==> src/rtl/uart_pkg.sv <==
// Shared UART definitions: FSM states, serial line levels and parity type codes.
package uart_pkg;

    localparam int unsigned DATA_WIDTH_DEF = 8;

    localparam logic IDLE_LVL  = 1'b1;
    localparam logic START_LVL = 1'b0;
    localparam logic STOP_LVL  = 1'b1;

    localparam logic PAR_EVEN = 1'b0;
    localparam logic PAR_ODD  = 1'b1;

    typedef enum logic [2:0] {
        IDLE   = 3'd0,
        START  = 3'd1,
        DATA   = 3'd2,
        PARITY = 3'd3,
        STOP   = 3'd4
    } state_t;

endpackage

==> src/rtl/uart_tx_serializer.sv <==
// Payload shift register (LSB out first) with a data-bit counter and last-bit flag.
module uart_tx_serializer
    import uart_pkg::*;
#(
    parameter int unsigned DATA_WIDTH = DATA_WIDTH_DEF
) (
    input  logic                  CLK,
    input  logic                  RST,
    input  logic                  load,
    input  logic [DATA_WIDTH-1:0] load_data,
    input  logic                  shift,
    input  logic                  cnt_clr,
    output logic                  bit_c,
    output logic                  done_c
);

    localparam int unsigned CNT_W = (DATA_WIDTH > 1) ? $clog2(DATA_WIDTH) : 1;

    logic [DATA_WIDTH-1:0] shreg;
    logic [CNT_W-1:0]      cnt;

    // Clear has priority so the counter starts at 0 on the cycle DATA is entered.
    always_ff @(posedge CLK) begin
        if (RST) begin
            shreg <= '0;
            cnt   <= '0;
        end else begin
            if (load) begin
                shreg <= load_data;
            end else if (shift) begin
                shreg <= shreg >> 1;
            end
            if (cnt_clr) begin
                cnt <= '0;
            end else if (shift) begin
                cnt <= cnt + CNT_W'(1);
            end
        end
    end

    assign bit_c  = shreg[0];
    assign done_c = (cnt == CNT_W'(DATA_WIDTH - 1));

endmodule

==> src/rtl/uart_tx_ctrl.sv <==
// UART transmit frame sequencer: start, LSB-first data, optional parity, stop; one bit per CLK.
module uart_tx_ctrl
    import uart_pkg::*;
#(
    parameter int unsigned DATA_WIDTH = DATA_WIDTH_DEF
) (
    input  logic                  CLK,
    input  logic                  RST,
    input  logic [DATA_WIDTH-1:0] P_DATA,
    input  logic                  Data_Valid,
    input  logic                  PAR_EN,
    input  logic                  PAR_TYP,
    output logic                  TX_OUT,
    output logic                  Busy
);

    state_t state_q;
    state_t state_d;
    logic   tx_d;
    logic   busy_d;
    logic   load;
    logic   shift;
    logic   cnt_clr;
    logic   par_en_q;
    logic   par_q;
    logic   ser_bit_c;
    logic   ser_done_c;

    uart_tx_serializer #(
        .DATA_WIDTH (DATA_WIDTH)
    ) u_ser (
        .CLK       (CLK),
        .RST       (RST),
        .load      (load),
        .load_data (P_DATA),
        .shift     (shift),
        .cnt_clr   (cnt_clr),
        .bit_c     (ser_bit_c),
        .done_c    (ser_done_c)
    );

    // State, registered line outputs and the frame config latched at accept.
    always_ff @(posedge CLK) begin
        if (RST) begin
            state_q  <= IDLE;
            TX_OUT   <= IDLE_LVL;
            Busy     <= 1'b0;
            par_en_q <= 1'b0;
            par_q    <= 1'b0;
        end else begin
            state_q <= state_d;
            TX_OUT  <= tx_d;
            Busy    <= busy_d;
            if (load) begin
                par_en_q <= PAR_EN;
                par_q    <= (^P_DATA) ^ (PAR_TYP == PAR_ODD);
            end
        end
    end

    // tx_d/busy_d are the line values for the state being entered.
    always_comb begin
        state_d = state_q;
        tx_d    = IDLE_LVL;
        busy_d  = 1'b0;
        load    = 1'b0;
        shift   = 1'b0;
        cnt_clr = 1'b0;
        case (state_q)
            IDLE: begin
                if (Data_Valid) begin
                    state_d = START;
                    load    = 1'b1;
                    tx_d    = START_LVL;
                    busy_d  = 1'b1;
                end
            end
            START: begin
                state_d = DATA;
                shift   = 1'b1;
                cnt_clr = 1'b1;
                tx_d    = ser_bit_c;
                busy_d  = 1'b1;
            end
            DATA: begin
                busy_d = 1'b1;
                if (!ser_done_c) begin
                    shift = 1'b1;
                    tx_d  = ser_bit_c;
                end else if (par_en_q) begin
                    state_d = PARITY;
                    tx_d    = par_q;
                end else begin
                    state_d = STOP;
                    tx_d    = STOP_LVL;
                end
            end
            PARITY: begin
                state_d = STOP;
                tx_d    = STOP_LVL;
                busy_d  = 1'b1;
            end
            STOP: begin
                state_d = IDLE;
            end
            default: begin
                state_d = IDLE;
            end
        endcase
    end

endmodule

==> config.mk <==
export PLATFORM = asap7
export DESIGN_NAME = uart_tx_ctrl
export DESIGN_NICKNAME = d
export VERILOG_FILES = /design/src/rtl/uart_pkg.sv /design/src/rtl/uart_tx_serializer.sv /design/src/rtl/uart_tx_ctrl.sv
export SDC_FILE = /design/constraint.sdc
export NUM_CORES = 1
export LEC_CHECK = 0
export BUFFER_PORTS_ARGS = -buffer_cell BUFx3_ASAP7_75t_R
export CAP_MARGIN = 25
export CELL_PAD_IN_SITES_DETAIL_PLACEMENT = 0
export CELL_PAD_IN_SITES_GLOBAL_PLACEMENT = 1
export CORE_UTILIZATION = 40
export CORNER = TC
export DETAILED_ROUTE_END_ITERATION = 7
export PLACE_DENSITY = 0.78
export SLEW_MARGIN = 20
export SYNTH_ARGS = -nofsm -noshare
export SYNTH_HDL_FRONTEND = slang
export SYNTH_SLANG_ARGS = --single-unit
==> constraint.sdc <==
# times in ps, capacitances in fF
create_clock -name CLK -period 330 [get_ports CLK]
set_clock_uncertainty 10 [all_clocks]
set_input_delay 66 -clock CLK [delete_from_list [all_inputs] [get_ports CLK]]
set_output_delay 66 -clock CLK [all_outputs]
set_load 10 [all_outputs]
---- Word level (Yosys, flattened, before mapping) ----
Cells that the tools add are included.
W data, S select, Z words.
cells by class
  add/subtract/negate cells ............... 1
  eq/ne operators ......................... 6
  mux-type cells .......................... 16
  bitwise logic cells ..................... 1
  reduce and logical (&&, ||, !) cells .... 6
operators with widths
  operator               count
  $mux W8                2
  $pmux W3 S4            1
  $mux W3                3
  $reduce_xor A8 Y1      1
  $mux W1                7
  $eq A3 B2 Y1 const B   2
  $ne A2 B2 Y1 const B   2
  $pmux W1 S2            2
  $add A3 B1 Y3 const B  1
  $eq A3 B1 Y1 const B   1
  $eq A3 B3 Y1 const B   1
  $logic_not A3 Y1       1
  $pmux W1 S3            1
  $reduce_or A3 Y1       1
  $reduce_and A2 Y1      1
  $reduce_bool A2 Y1     1
  $reduce_or A2 Y1       1
  $xor A1 B1 Y1          1
storage, ports and cells
  flip-flop bits (word level) ............. 18
  bits of input ports ..................... 13
  word-level logic and storage cells ...... 37

---- Depth between registers and ports, before layout ----
  depth after elaboration ................. 5
  mapped depth ............................ 6

---- By module ----
Synthesis repeated with hierarchy kept, for this count alone.
unflattened totals
  cell total of the unflattened synthesis .. 112
  area, all modules ....................... 14.653 um^2
by module, submodules not included
  module              times used  cells each  area each (um^2)  sequential area each (um^2)
  uart_tx_serializer  1           62          8.267             3.208
  uart_tx_ctrl        1           50          6.386             2.041

---- Worst setup path after synthesis ----
Ideal clock, no wire load.
  path type ............................... register to register
  start ................................... register state_q[1]
  end ..................................... register u_ser.cnt[1]
  arrival time ............................ 216.2 ps
  required time ........................... 299.7 ps
  setup slack ............................. 83.5 ps
  cell stages (with the launch flop) ...... 7
  path buffers ............................ 1
  cells stage by stage .................... DFFHQNx1 > INVx1 > AND3x2 > OAI21x1 > BUFx6f > OAI21x1 > AND3x1
on the way
  longest elaborated chain between the ends .. 3
RTL lines
  what                        RTL line                  source
  from (decl)                 uart_tx_ctrl.sv:17        state_t state_q;
  from (signal assigned)      uart_tx_ctrl.sv:51        state_q <= state_d;
  $eq A3 B1 Y1                uart_tx_ctrl.sv:69        case (state_q)
  $mux W1                     uart_tx_ctrl.sv:69
  $reduce_or A2 Y1 (no line)  n/a
  to (signal assigned)        uart_tx_serializer.sv:36  cnt <= cnt + CNT_W'(1);
  to (decl)                   uart_tx_serializer.sv:20  logic [CNT_W-1:0] cnt;
Several ways; a longest one is shown, not always the timed one.
A chain may end at the register's enable or synchronous reset.

---- Worst setup path in the final report ----
  start ................................... register u_ser.cnt[0]
  end ..................................... register u_ser.shreg[6]
on the way
  longest elaborated chain between the ends .. 4
RTL lines
  what                          RTL line                  source
  $eq A3 B3 Y1                  uart_tx_serializer.sv:42  assign done_c = (cnt == CNT_W'(DATA_WIDTH - 1));
  $mux W1                       uart_tx_ctrl.sv:87        if (!ser_done_c) begin
  $pmux W1 S2                   uart_tx_ctrl.sv:69
  $reduce_bool A2 Y1 (no line)  n/a
  to (signal assigned)          uart_tx_serializer.sv:29  shreg <= load_data;
  to (signal assigned)          uart_tx_serializer.sv:31  shreg <= shreg >> 1;
  to (decl)                     uart_tx_serializer.sv:19  logic [DATA_WIDTH-1:0] shreg;
No other way between the ends.

==> impl_metrics.csv <==
group,metric,value,unit
clock_network,clk_latency,45,ps
layout,design_area,16.4,um^2
global_route,grt_pass1_vias,893,
die,io_pins,15,
die,core_area,33.1,um^2
layout,ff_latch_area,5.25,um^2
logic_synthesis,yosys_warnings,1,
clock_network,path_clk_slew,32,ps
drt,drt_wl_total,208,um
place,routabilityCongestion,0.484,
setup_path,cp.buffers_inverters,1,
setup_path,max_stage_delay,71,ps
logic_synthesis,synthesis.area,13.9,um^2
clock_network,cts_setup_buffers,0,
setup_path,crit_arrival,314,ps
setup_path,worstSetupPathType,"flop to flop",
place,io_buffers,14,
setup_path,crit_family,"simple AND/OR/NAND/NOR gates",
clock_network,clkSinkCount,18,
layout,area_growth,18.2,%
sta,rsz0062_at_grt,"false",
die,die_h,7.88,um
logic_synthesis,synthTopCellsByArea,"DFFHQNx1 38%, XNOR2x2 6.9%, AOI21x1 6.7%, OA211x2 6.7%, AND3x1 5.7%",
sta,timing.fmax,3.61,GHz
status,status,"finished clean",
sta,holdWs,21.7,ps
drt,drt-wirelength-per-cell,1.30,um
logic_synthesis,synth_seq_area_share,37.9,%
logic_synthesis,ys_ff_latch,18,
clock_network,cts_buffer_depth,2,
layout,multiInputGateArea,7.73,um^2
logic_synthesis,synth_cells,103,
setup_path,crit_chain,"OR3x2 -> AND3x2 -> OAI21x1 -> BUFx3 -> NAND2x1 -> AO32x1",
clock_network,cts_root_buf,"BUFx2",
place,place_ws,55.9,ps
layout,diodes,0,
layout,fin_util,49.5,%
power,powerDensity,10400,nW/um^2
global_route,grt_max_degree,13,
logic_synthesis,yosysTopAreaCell,"DFFHQNx1",
die,fp.dieW,7.88,um
layout,nets,132,
setup_path,crit_path_start_kind,"flop",
sta,setup_violations,0,
setup_path,path_max_fanout,8,
sta,hold_viol,0,
worst_hold_path,hold_path.class,"input port to flop",
sta,setup_slack,53.0,ps
sta,maxSlewHeadroom,73.8,%
place,hpwl,169,um
drt,firstDrtPassIters,2,
clock_network,htreeDepth,1,
clock_network,post_cts_resized,0,
sta,fin_tns_setup,0,ps
die,start_util,41.9,%
sta,finalCritPeriodShare,83.9,%
global_route,grt_overflow_total,0,
sta,fin_crit,277,ps
clock_network,ctsHoldBuffers,0,
layout,drive_above_1_share,42.4,%
setup_path,crit_path_end_kind,"flop",
drt,drcViolationCount,0,
drt,drt_iter0_markers,24,
sta,tightest_slew,83.7,ps
logic_synthesis,synth_top_area_share,37.9,%
die,rows,21,
setup_path,critical_path.slowest_cell,"DFFHQNx1",
power,peakVddDrop,3.98,mV
drt,vias,923,
drt,ant_nets,0,
clock_network,cts_buffers,3,
clock_network,cts_tree,"done",
setup_path,critical_path_required,367,ps
global_route,grt_first_pass_wirelength,365,um
place,place_area,16.0,um^2
logic_synthesis,yosysUniqueCellTypes,25,
power,power.leakage,13.5,nW
logic_synthesis,avgSynthCellArea,0.134,um^2
drt,viasPerCell,5.77,
logic_synthesis,syn_nets,116,
die,dieArea,62.2,um^2
sta,drv_slew,0,
layout,fill_cells,173,
global_route,track_usage,4.70,%
job,maxCapViolations,0,
## sequential cells by signal (all words and copies together) (netlist names)
signal / cells
u_ser.shreg: 8
par_q: 1
TX_OUT: 1
par_en_q: 1
Busy: 1
u_ser.cnt: 3
state_q: 3
## worst register-to-register path, delay by kind of cell, from the launching register on
kind,cells,stage delay (ps)
buffers and inverters,1,40
AND/OR/NAND/NOR,3,90
AO/OA/AOI/OAI,2,69
flip-flops,1,71
## path summary, 6_finish.rpt
check,slack (ps),cells after the start,start,endpoint
min reg2reg,41,1,u_ser.shreg[0],TX_OUT
max reg2reg,53,6,u_ser.cnt[0],u_ser.shreg[6]
max,53,6,u_ser.cnt[0],u_ser.shreg[6]
min,22,2,RST,state_q[1]
## Yosys cell counts, drive strengths merged
cell	instances
OAI21	3
OA211	8
AND3	10
BUF	5
OR2	2
NAND2	2
AOI21	8
OR3	3
AO21	8
OA21	5
AO32	1
AND4	2
XNOR2	6
DFFHQN	18
INV	10
NOR2	2
AND2	4
AOI221	1
OR4	2
XOR2	3
## area by class of cell
type                    instances  area share [%]
multi-input cells              70            47.2
flip-flops and latches         18            32.1
repair buffers                 16            8.55
well taps                      42            7.48
inverters                      10            2.67
clock buffers                   4            2.05
## per-stage QoR
step	cells	total power, W
2_1_floorplan	103	0.000130
3_3_place_gp	156	0.000138
3_5_place_dp	156	0.000138
4_1_cts	160	0.000171
5_1_grt	160	0.000176
6_report	160	0.000170
## layer usage
metal	track usage, %	wire, um
M2	9.99	87
M3	9.10	97
M4	1.67	13
M5	2.38	10
M6	0	0
M7	0	0
## power by group
part            total, W  leakage [nW]  internal (W)  switching, W
sequential     0.0000810          4.04     0.0000751    0.00000593
clock          0.0000353         0.341     0.0000149     0.0000204
combinational  0.0000538          9.10     0.0000299     0.0000239
total           0.000170          13.5      0.000120     0.0000502
## kinds of logic (layout without fill, tap and decap cells)
family,after synthesis,count (layout),synth area share [%]
AOI/OAI and AO/OA,34,34,27.1
and+or+nand+nor,27,27,18.3
DFF,18,18,37.9
buffers and inverters,15,30,6.32
xor gates and xnor gates,9,9,10.4
## cells in the final DEF, fill, tap and decap left out
master	Yosys	final
AND2x2	3	3
AND2x4	1	1
AND3x1	9	9
AND3x2	1	1
AND4x1	2	2
AO21x1	8	8
AO32x1	1	1
AOI21x1	8	8
AOI221x1	1	1
BUFx2	4	3
BUFx3	0	16
BUFx4f	0	1
DFFHQNx1	18	18
INVx1	10	10
NAND2x1	2	2
NOR2x1	2	2
OA211x2	8	8
OA21x2	5	5
OAI21x1	3	3
OR2x2	1	1
OR2x4	1	1
OR3x1	2	2
OR3x2	1	1
OR4x1	2	2
XNOR2x2	6	6
XOR2x2	3	3
No activity file was read; power rests on OpenSTA's default activity.
